==> src/rtl/ucsbece154b_branch_predictor_if.sv <==
// Fetch-lookup and execute-training signals between the pipeline and the branch predictor.
// The pipeline holds the master modport; the predictor holds the slave modport.
interface ucsbece154b_branch_predictor_if #(
  parameter int NUM_GHR_BITS = 5
);
  logic [31:0]             pcF_i;
  logic                    advanceF_i;
  logic                    predTakenF_o;
  logic [31:0]             btbTargetF_o;
  logic [NUM_GHR_BITS-1:0] phtIndexF_o;
  logic [NUM_GHR_BITS-1:0] ghrF_o;

  logic                    validE_i;
  logic [31:0]             pcE_i;
  logic                    isBranchE_i;
  logic                    isJumpE_i;
  logic                    takenE_i;
  logic [31:0]             targetE_i;
  logic [NUM_GHR_BITS-1:0] phtIndexE_i;
  logic [NUM_GHR_BITS-1:0] ghrE_i;
  logic                    mispredictE_i;

  modport master (
    output pcF_i, advanceF_i,
    output validE_i, pcE_i, isBranchE_i, isJumpE_i, takenE_i, targetE_i,
    output phtIndexE_i, ghrE_i, mispredictE_i,
    input  predTakenF_o, btbTargetF_o, phtIndexF_o, ghrF_o
  );

  modport slave (
    input  pcF_i, advanceF_i,
    input  validE_i, pcE_i, isBranchE_i, isJumpE_i, takenE_i, targetE_i,
    input  phtIndexE_i, ghrE_i, mispredictE_i,
    output predTakenF_o, btbTargetF_o, phtIndexF_o, ghrF_o
  );
endinterface

==> src/rtl/ucsbece154b_branch_predictor.sv <==
// Direction predictor plus direct-mapped BTB for the fetch stage, trained from execute.
// Define BPRED_GSHARE_EN for gshare indexing with a global history register; otherwise bimodal.
module ucsbece154b_branch_predictor #(
  parameter int NUM_BTB_ENTRIES = 32,
  parameter int NUM_GHR_BITS    = 5
) (
  input logic                           clk,
  input logic                           reset_i,
  ucsbece154b_branch_predictor_if.slave bp
);

  localparam int IDX         = $clog2(NUM_BTB_ENTRIES);
  localparam int TAG_W       = 30 - IDX;
  localparam int PHT_ENTRIES = 1 << NUM_GHR_BITS;

  logic                    btbValid  [NUM_BTB_ENTRIES];
  logic                    btbJump   [NUM_BTB_ENTRIES];
  logic [TAG_W-1:0]        btbTag    [NUM_BTB_ENTRIES];
  logic [31:0]             btbTarget [NUM_BTB_ENTRIES];
  logic [1:0]              pht       [PHT_ENTRIES];
  logic [NUM_GHR_BITS-1:0] ghr;

  logic [IDX-1:0]          idxF, idxE;
  logic                    hitF, jumpF, phtTakenF;
  logic [NUM_GHR_BITS-1:0] phtIndexF;
  logic                    trainE, trainBranchE;
  logic [1:0]              phtNextE;

  // Fetch lookup; ghr is tied to zero in the bimodal build, which reduces the XOR to pc bits.
  assign idxF      = bp.pcF_i[IDX+1:2];
  assign hitF      = btbValid[idxF] && (btbTag[idxF] == bp.pcF_i[31:IDX+2]);
  assign jumpF     = btbJump[idxF];
  assign phtIndexF = bp.pcF_i[NUM_GHR_BITS+1:2] ^ ghr;
  assign phtTakenF = pht[phtIndexF][1];

  assign bp.predTakenF_o = hitF && (jumpF || phtTakenF);
  assign bp.btbTargetF_o = hitF ? btbTarget[idxF] : 32'h0;
  assign bp.phtIndexF_o  = phtIndexF;
  assign bp.ghrF_o       = ghr;

  assign idxE         = bp.pcE_i[IDX+1:2];
  assign trainE       = bp.validE_i && (bp.isBranchE_i || bp.isJumpE_i);
  assign trainBranchE = bp.validE_i && bp.isBranchE_i;

  always_comb begin
    // NOTE: every always_comb output gets a default first so no path leaves it unassigned (no latch).
    phtNextE = pht[bp.phtIndexE_i];
    if (bp.takenE_i) begin
      if (phtNextE != 2'b11) phtNextE = phtNextE + 2'b01;
    end else begin
      if (phtNextE != 2'b00) phtNextE = phtNextE - 2'b01;
    end
  end

  // NOTE: state registers use <= so every always_ff reads pre-edge values regardless of block order.
  always_ff @(posedge clk or negedge reset_i) begin
    if (!reset_i) begin
      for (int i = 0; i < PHT_ENTRIES; i++) pht[i] <= 2'b01;
    end else if (trainBranchE) begin
      pht[bp.phtIndexE_i] <= phtNextE;
    end
  end

  always_ff @(posedge clk or negedge reset_i) begin
    if (!reset_i) begin
      for (int i = 0; i < NUM_BTB_ENTRIES; i++) btbValid[i] <= 1'b0;
    end else if (trainE && bp.takenE_i) begin
      btbValid[idxE] <= 1'b1;
    end
  end

  // NOTE: only the valid bits need reset; tag/target/jump are never read while their entry is invalid.
  always_ff @(posedge clk) begin
    if (trainE && bp.takenE_i) begin
      btbJump[idxE]   <= bp.isJumpE_i;
      btbTag[idxE]    <= bp.pcE_i[31:IDX+2];
      btbTarget[idxE] <= bp.targetE_i;
    end
  end

`ifdef BPRED_GSHARE_EN
  // An execute restore overrides the speculative shift issued in the same cycle.
  always_ff @(posedge clk or negedge reset_i) begin
    if (!reset_i) begin
      ghr <= '0;
    end else if (trainE && bp.mispredictE_i) begin
      ghr <= bp.isBranchE_i ? {bp.ghrE_i[NUM_GHR_BITS-2:0], bp.takenE_i} : bp.ghrE_i;
    end else if (bp.advanceF_i && hitF && !jumpF) begin
      ghr <= {ghr[NUM_GHR_BITS-2:0], phtTakenF};
    end
  end
`else
  logic unusedBimodal;
  assign ghr           = '0;
  assign unusedBimodal = ^{bp.advanceF_i, bp.ghrE_i, bp.mispredictE_i};
`endif

  logic unusedPcBits;
  assign unusedPcBits = ^{bp.pcF_i[1:0], bp.pcE_i[1:0]};

endmodule

==> src/flat_wrapper.sv <==
// flat-port wrapper written by rule: the top's interface ports become plain ports
module ucsbece154b_branch_predictor_flat 
#(
  parameter int NUM_BTB_ENTRIES = 32,
  parameter int NUM_GHR_BITS    = 5
)
  (clk, reset_i, bp_pcF_i, bp_advanceF_i, bp_validE_i, bp_pcE_i, bp_isBranchE_i, bp_isJumpE_i, bp_takenE_i, bp_targetE_i, bp_phtIndexE_i, bp_ghrE_i, bp_mispredictE_i, bp_predTakenF_o, bp_btbTargetF_o, bp_phtIndexF_o, bp_ghrF_o);
  ucsbece154b_branch_predictor_if #(.NUM_GHR_BITS(NUM_GHR_BITS)) bp_i ();
  input logic clk;
  input logic reset_i;
  input wire logic [$bits(bp_i.pcF_i)-1:0] bp_pcF_i;
  input wire logic [$bits(bp_i.advanceF_i)-1:0] bp_advanceF_i;
  input wire logic [$bits(bp_i.validE_i)-1:0] bp_validE_i;
  input wire logic [$bits(bp_i.pcE_i)-1:0] bp_pcE_i;
  input wire logic [$bits(bp_i.isBranchE_i)-1:0] bp_isBranchE_i;
  input wire logic [$bits(bp_i.isJumpE_i)-1:0] bp_isJumpE_i;
  input wire logic [$bits(bp_i.takenE_i)-1:0] bp_takenE_i;
  input wire logic [$bits(bp_i.targetE_i)-1:0] bp_targetE_i;
  input wire logic [$bits(bp_i.phtIndexE_i)-1:0] bp_phtIndexE_i;
  input wire logic [$bits(bp_i.ghrE_i)-1:0] bp_ghrE_i;
  input wire logic [$bits(bp_i.mispredictE_i)-1:0] bp_mispredictE_i;
  output wire logic [$bits(bp_i.predTakenF_o)-1:0] bp_predTakenF_o;
  output wire logic [$bits(bp_i.btbTargetF_o)-1:0] bp_btbTargetF_o;
  output wire logic [$bits(bp_i.phtIndexF_o)-1:0] bp_phtIndexF_o;
  output wire logic [$bits(bp_i.ghrF_o)-1:0] bp_ghrF_o;
  assign bp_i.pcF_i = bp_pcF_i;
  assign bp_i.advanceF_i = bp_advanceF_i;
  assign bp_i.validE_i = bp_validE_i;
  assign bp_i.pcE_i = bp_pcE_i;
  assign bp_i.isBranchE_i = bp_isBranchE_i;
  assign bp_i.isJumpE_i = bp_isJumpE_i;
  assign bp_i.takenE_i = bp_takenE_i;
  assign bp_i.targetE_i = bp_targetE_i;
  assign bp_i.phtIndexE_i = bp_phtIndexE_i;
  assign bp_i.ghrE_i = bp_ghrE_i;
  assign bp_i.mispredictE_i = bp_mispredictE_i;
  assign bp_predTakenF_o = bp_i.predTakenF_o;
  assign bp_btbTargetF_o = bp_i.btbTargetF_o;
  assign bp_phtIndexF_o = bp_i.phtIndexF_o;
  assign bp_ghrF_o = bp_i.ghrF_o;
  ucsbece154b_branch_predictor #(.NUM_BTB_ENTRIES(NUM_BTB_ENTRIES), .NUM_GHR_BITS(NUM_GHR_BITS)) u_core (.clk(clk), .reset_i(reset_i), .bp(bp_i));
endmodule
==> config.mk <==
export PLATFORM = ihp-sg13g2
export DESIGN_NAME = ucsbece154b_branch_predictor_flat
export DESIGN_NICKNAME = d
export VERILOG_FILES = /design/src/rtl/ucsbece154b_branch_predictor_if.sv /design/src/rtl/ucsbece154b_branch_predictor.sv /design/src/flat_wrapper.sv
export SDC_FILE = /design/constraint.sdc
export NUM_CORES = 2
export LEC_CHECK = 0
export ABC_AREA = 1
export BUFFER_PORTS_ARGS = -buffer_cell sg13g2_buf_2
export CAP_MARGIN = 20
export CORE_MARGIN = 22
export CORE_UTILIZATION = 40
export DETAILED_ROUTE_END_ITERATION = 8
export PLACE_DENSITY_LB_ADDON = 0.2
export SLEW_MARGIN = 40
export SYNTH_ARGS = -nofsm -noshare
export SYNTH_HDL_FRONTEND = slang
export SYNTH_SLANG_ARGS = --single-unit
==> constraint.sdc <==
create_clock -name clk -period 3.65 [get_ports clk]
set_clock_uncertainty 0.15 [all_clocks]
set_input_delay 0.1825 -clock clk [delete_from_list [all_inputs] [get_ports clk]]
set_output_delay 0.1825 -clock clk [all_outputs]
set_load 0.05 [all_outputs]
Yosys cells after proc, flatten, opt, wreduce, memory -nomap -nowiden

Memory sizes are Yosys's and may differ from the RTL's.
Cells that the tools add are included.

Logic and storage cells: 110
Memories kept: 3
Register bits: 96
Output and inout bits: 43
Bits in writable memories: 1856

Memories:

| memory           | depth | bits a word | rd ports | clocked after memory_dff | wr ports | line                               | text |
|---|---|---|---|---|---|---|---|
| u_core.btbTarget | 32    | 32          | 1        | 0                        | 1        | ucsbece154b_branch_predictor.sv:19 | `logic [31:0] btbTarget [NUM_BTB_ENTRIES];` |
| u_core.btbTag    | 32    | 25          | 1        | 0                        | 1        | ucsbece154b_branch_predictor.sv:18 | `logic [TAG_W-1:0] btbTag [NUM_BTB_ENTRIES];` |
| u_core.btbJump   | 32    | 1           | 1        | 0                        | 1        | ucsbece154b_branch_predictor.sv:17 | `logic btbJump [NUM_BTB_ENTRIES];` |

Reductions and logical operators: 10
Multiplexer cells: 20
Bitwise gates (word level): 4
Order comparisons: 5
Add/sub/neg operators: 2
Equal/unequal tests: 2

Operators by type and width:

| kind                                                      | count |
|---|---|
| bitwise mux 64 bit                                        | 1 |
| two-way mux 32 bit                                        | 1 |
| OR 32 bit                                                 | 1 |
| == test 25 bit                                            | 1 |
| binary-select mux 2 bit (select 5 bit)                    | 2 |
| greater-or-equal comparator 6 bit (second input constant) | 3 |
| inverter 5 -> 6 bit                                       | 3 |
| two-way mux 2 bit                                         | 8 |
| < comparator 6 x 1 -> 1 bit (second input constant)       | 2 |
| demux 2 bit (select 5 bit)                                | 1 |
| logical AND 1 bit                                         | 7 |
| binary-select mux 1 bit (select 5 bit)                    | 1 |
| demux 1 bit (select 5 bit)                                | 1 |
| two-way mux 1 bit                                         | 5 |
| adder 2 x 1 -> 2 bit (second input constant)              | 1 |
| logical OR 1 bit                                          | 2 |
| inequality test 2 bit (second input constant)             | 1 |
| nonzero test 2 bit                                        | 1 |
| subtractor 2 x 1 -> 2 bit (second input constant)         | 1 |

Logic depth before layout (Yosys ltp)

Word-level depth: 8
Mapped depth: 21
Gate-level depth less buffers: 17

Least setup slack after synthesis

OpenSTA, ideal clock, no wires.

Path type: input to output
Start point: input bp_pcF_i[4]
End point: output bp_btbTargetF_o[0]
Data arrival time: 1.824 ns
Data required time: 3.317 ns
Stages: 19
Slack: 1.493 ns
Cell sequence: buf_16 > inv_8 > buf_16 > buf_16 > buf_16 > buf_16 > nand2b_2 > nand3_1 > o21ai_1 > nand2_2 > nand3_1 > nand3_1 > nand2_2 > xnor2_1 > nand2_2 > nor2_2 > nand2_2 > buf_8 > nor3_1

Longest elaborated chain between the ends: 6
Elaborated cells between the ends (all ways): 9
Those cells by class: eq/ne: 1; mux: 4; bitwise: 1; reduce/logical: 1; memory: 2

Ends and longest elaborated chain:

| what                                                                              | line                               | text |
|---|---|---|
| start: declaration                                                                | flat_wrapper.sv:11                 | `input wire logic [$bits(bp_i.pcF_i)-1:0] bp_pcF_i;` |
| parallel branches: the longest is 5 deep, another holds memory read (32 x 25 bit) | -                                  |  |
| two-way mux 32 bit (*)                                                            | ucsbece154b_branch_predictor.sv:37 | `assign bp.btbTargetF_o = hitF ? btbTarget[idxF] : 32'h0;` |
| end: declaration                                                                  | flat_wrapper.sv:23                 | `output wire logic [$bits(bp_i.btbTargetF_o)-1:0] bp_btbTargetF_o;` |

Mark *: on every way between the ends. The select of a mux whose other input is x is not followed.

Worst setup path in the final report

Start point: input bp_pcF_i[2]
End point: output bp_btbTargetF_o[0]

The elaborated chain is that of the path after synthesis.

==> results.yml <==
routing:
  vias_per_cell: 5.93
  route.metal4.wl_um: 15700
  antenna_left: 0
  wl_metal2_um: 219000
  firstDrtPassIters: 5
  routedWlPerCell_um: 31.1
  vias: 83500
  metal3_length_um: 203000
  route.detailed.drc: 0
  dr.first_iter.drc_count: 4353
  wl_um: 438000
critical_path:
  critPathCaptureType: "primary output"
  reg2reg_slack_ps: 1460
  critical_path_class: "input port to primary output"
  crit_fanout: 8
  critPathRequiredTime_ps: 3320
  startpoint_type: "input port"
  arrival_ps: 2980
cts:
  postCtsSetupBuffers: 0
  postCtsHoldBufs: 79
  root_buffer: "buf_16"
  numCtsBuffers: 325
  clk_latency_ps: 450
  ctsHtreeMaxLevel: 6
  cts.path.max_buffers: 4
  cts_sinks: 1952
  cts_resized: 0
  cts_tree: "built"
  clkSlewWorstSetupHoldPaths_ps: 20
finish:
  layout-drive-gt1-share_pct: 5.77
  area_delta_synth_final_pct: 16.8
  nets: 14200
  post-route-util_pct: 46.8
  fillers: 26500
sta:
  slew_headroom_pct: 68.6
  worst_pin_slew_ps: 788
  hold_viol_final: 0
  fmaxAchievable_ghz: 0.302
  drv_slew: 0
  setup_viol: 0
  rsz0062_at_grt: "false"
  drv_fanout: 3
  fin_crit_ps: 3320
  final.setup.tns_ps: 0
  finalCritPeriodShare_pct: 90.9
die:
  coreArea_sq_mm: 0.443
  dieArea_sq_mm: 0.505
  start_util_pct: 40.1
  taps: 0
  io-pin-count: 157
  rows: 176
  die-height_um: 711
  die_w_um: 711
yosys:
  synth-seq-cells: 1952
  syn_area_per_cell_sq_um: 16.0
  synth_ff_type: "dfrbpq_1"
  synth_cell_types: 35
  yosysMostFrequentCell: "nand2_1"
  ys_warn_count: 1
  synth_commonest_cells: "nand2_1, o21ai_1, dfrbpq_1, nand3_1, nand2b_1"
  synth_top_area_cell: "dfrbpq_1"
  synthCells: 11100
  synth_top_area_share_pct: 53.8
  netlist_area_sq_mm: 0.178
  ys_seq_area_share_pct: 53.8
  synthTopCellsByArea: "dfrbpq_1, o21ai_1, nand2_1, nand3_1, nand2b_1"
grt:
  grt_max_degree: 17
  grt.total_usage_pct: 10.8
  globalRoutemetal4Util_pct: 0.284
  grt-busiest-layer: "Metal2"
  grt_use_metal2_pct: 25.2
  antenna_found_initial: 11
  grt_pass1_vias: 83100
  grt_overflow: 0
  metal3_usage_pct: 18.5
  grt_pass1_wl_um: 638000
min_path:
  worstHoldPathType: "flip-flop to flip-flop"
run:
  maxCapViolations: 0
status:
  status: "finished with violations"
  violations: "fanout limit"
placed_design:
  dp_hpwl_um: 332000
  io_buffer_count: 140
  place_congestion: 0.496
power_and_ir_drop:
  powerDensity_mw_per_mm2: 277
  p_leak_nw: 15700
  ir_drop_uv: 15600
==> report_power, final <==
part           internal, mW  switching (mW)  total, mW
sequential             32.1           0.799       32.9
clock                  13.4            6.94       20.4
combinational          1.67            2.52       4.19
==> worst max-delay path, cell delays in order <==
cell and delay, ps:
buf_2 180, buf_2 240, buf_1 200, buf_1 220
buf_1 140, nand3_1 90, nand3_1 60, nand3_1 110
nand2_1 60, nand2_1 70, nand3_1 60, nand2_1 220
nor2_2 150, nand2_2 70, nor2_2 80, nand2_2 200
buf_8 160, buf_1 160, nor3_1 120, buf_2 180
==> path summary, 6_finish.rpt <==
kind                                        to  cells past startpoint                 from
max                         bp_btbTargetF_o[0]                     20          bp_pcF_i[2]
min                        u_core.btbValid[12]                      1  u_core.btbValid[12]
max reg2reg                     u_core.pht[54]                     11       u_core.pht[39]
min reg2reg                u_core.btbValid[12]                      1  u_core.btbValid[12]
max in group asynchronous  u_core.btbValid[22]                      6              reset_i
min in group asynchronous       u_core.pht[25]                      2              reset_i
==> flip-flops by register name, indices dropped and copies added (netlist names) <==
signal / count
u_core.btbValid: 32
u_core.btbTag: 800
u_core.btbJump: 32
u_core.btbTarget: 1024
u_core.pht: 64
==> cell type report <==
type | instances | area (sq um) | area share, %
timing repair buffer | 1839 | 15200 | 7.31
antenna | 11 | 59.9 | 0.0288
inverter | 403 | 2230 | 1.07
sequential | 1952 | 95600 | 46.1
tie | 1861 | 13500 | 6.51
multi-input combinational | 7674 | 65700 | 31.7
clock buffer | 337 | 15300 | 7.36
==> logic make-up (layout without fill, tap and decap cells) <==
kind of cell              count (synthesis)  in the layout  share of synthesized area, %
and+or+nand+nor                        4856           4856                          22.3
buffers and inverters                  1497           2579                          9.23
other                                     2           1872                       0.00816
muxes                                     8              8                        0.0816
AOI/OAI and AO/OA                      2808           2808                          14.6
xor gates and xnor gates                  2              2                        0.0163
DFF                                    1952           1952                          53.8
==> layer usage <==
layer,vias up,part of all wire (%)
Metal3,1950,46
Metal4,27,3.6
Metal1,42400,-
Metal2,39100,50
Metal5,-,0.058
==> placed cells by master, fill, tap and decap left out, types with 13 or more instances in the layout <==
cell / instances
dlygate4sd3_1: 79
nand3b_1: 39
nand2b_1: 760
buf_8: 19
tiehi: 1856
nor2b_1: 33
nor2_1: 158
nand2b_2: 29
nor3_2: 30
nand2_1: 2627
buf_1: 1418
nand3_1: 1021
dfrbpq_1: 1952
nor3_1: 88
buf_2: 282
a21oi_1: 430
nand2_2: 41
a21oi_2: 13
buf_16: 337
a22oi_1: 58
buf_4: 41
inv_1: 396
a21o_1: 36
a221oi_1: 25
o21ai_1: 2246
==> through the flow <==
step | setup slack [ps] | cell area, sq um | total power, mW | hold WS (ps) | std cells
global placement | 192 | 191000 | 37.1 | 125 | 13700
global route | 28.8 | 208000 | 59.1 | 20.9 | 14100
finish | 334 | 208000 | 57.5 | 130 | 14100
floorplan | 1490 | 191000 | 36.1 | 109 | 13000
CTS | 203 | 208000 | 57.5 | 0.207 | 14100
detailed placement | 215 | 191000 | 37.2 | 126 | 13700
Note: power is estimated with default switching activity, not from simulation.
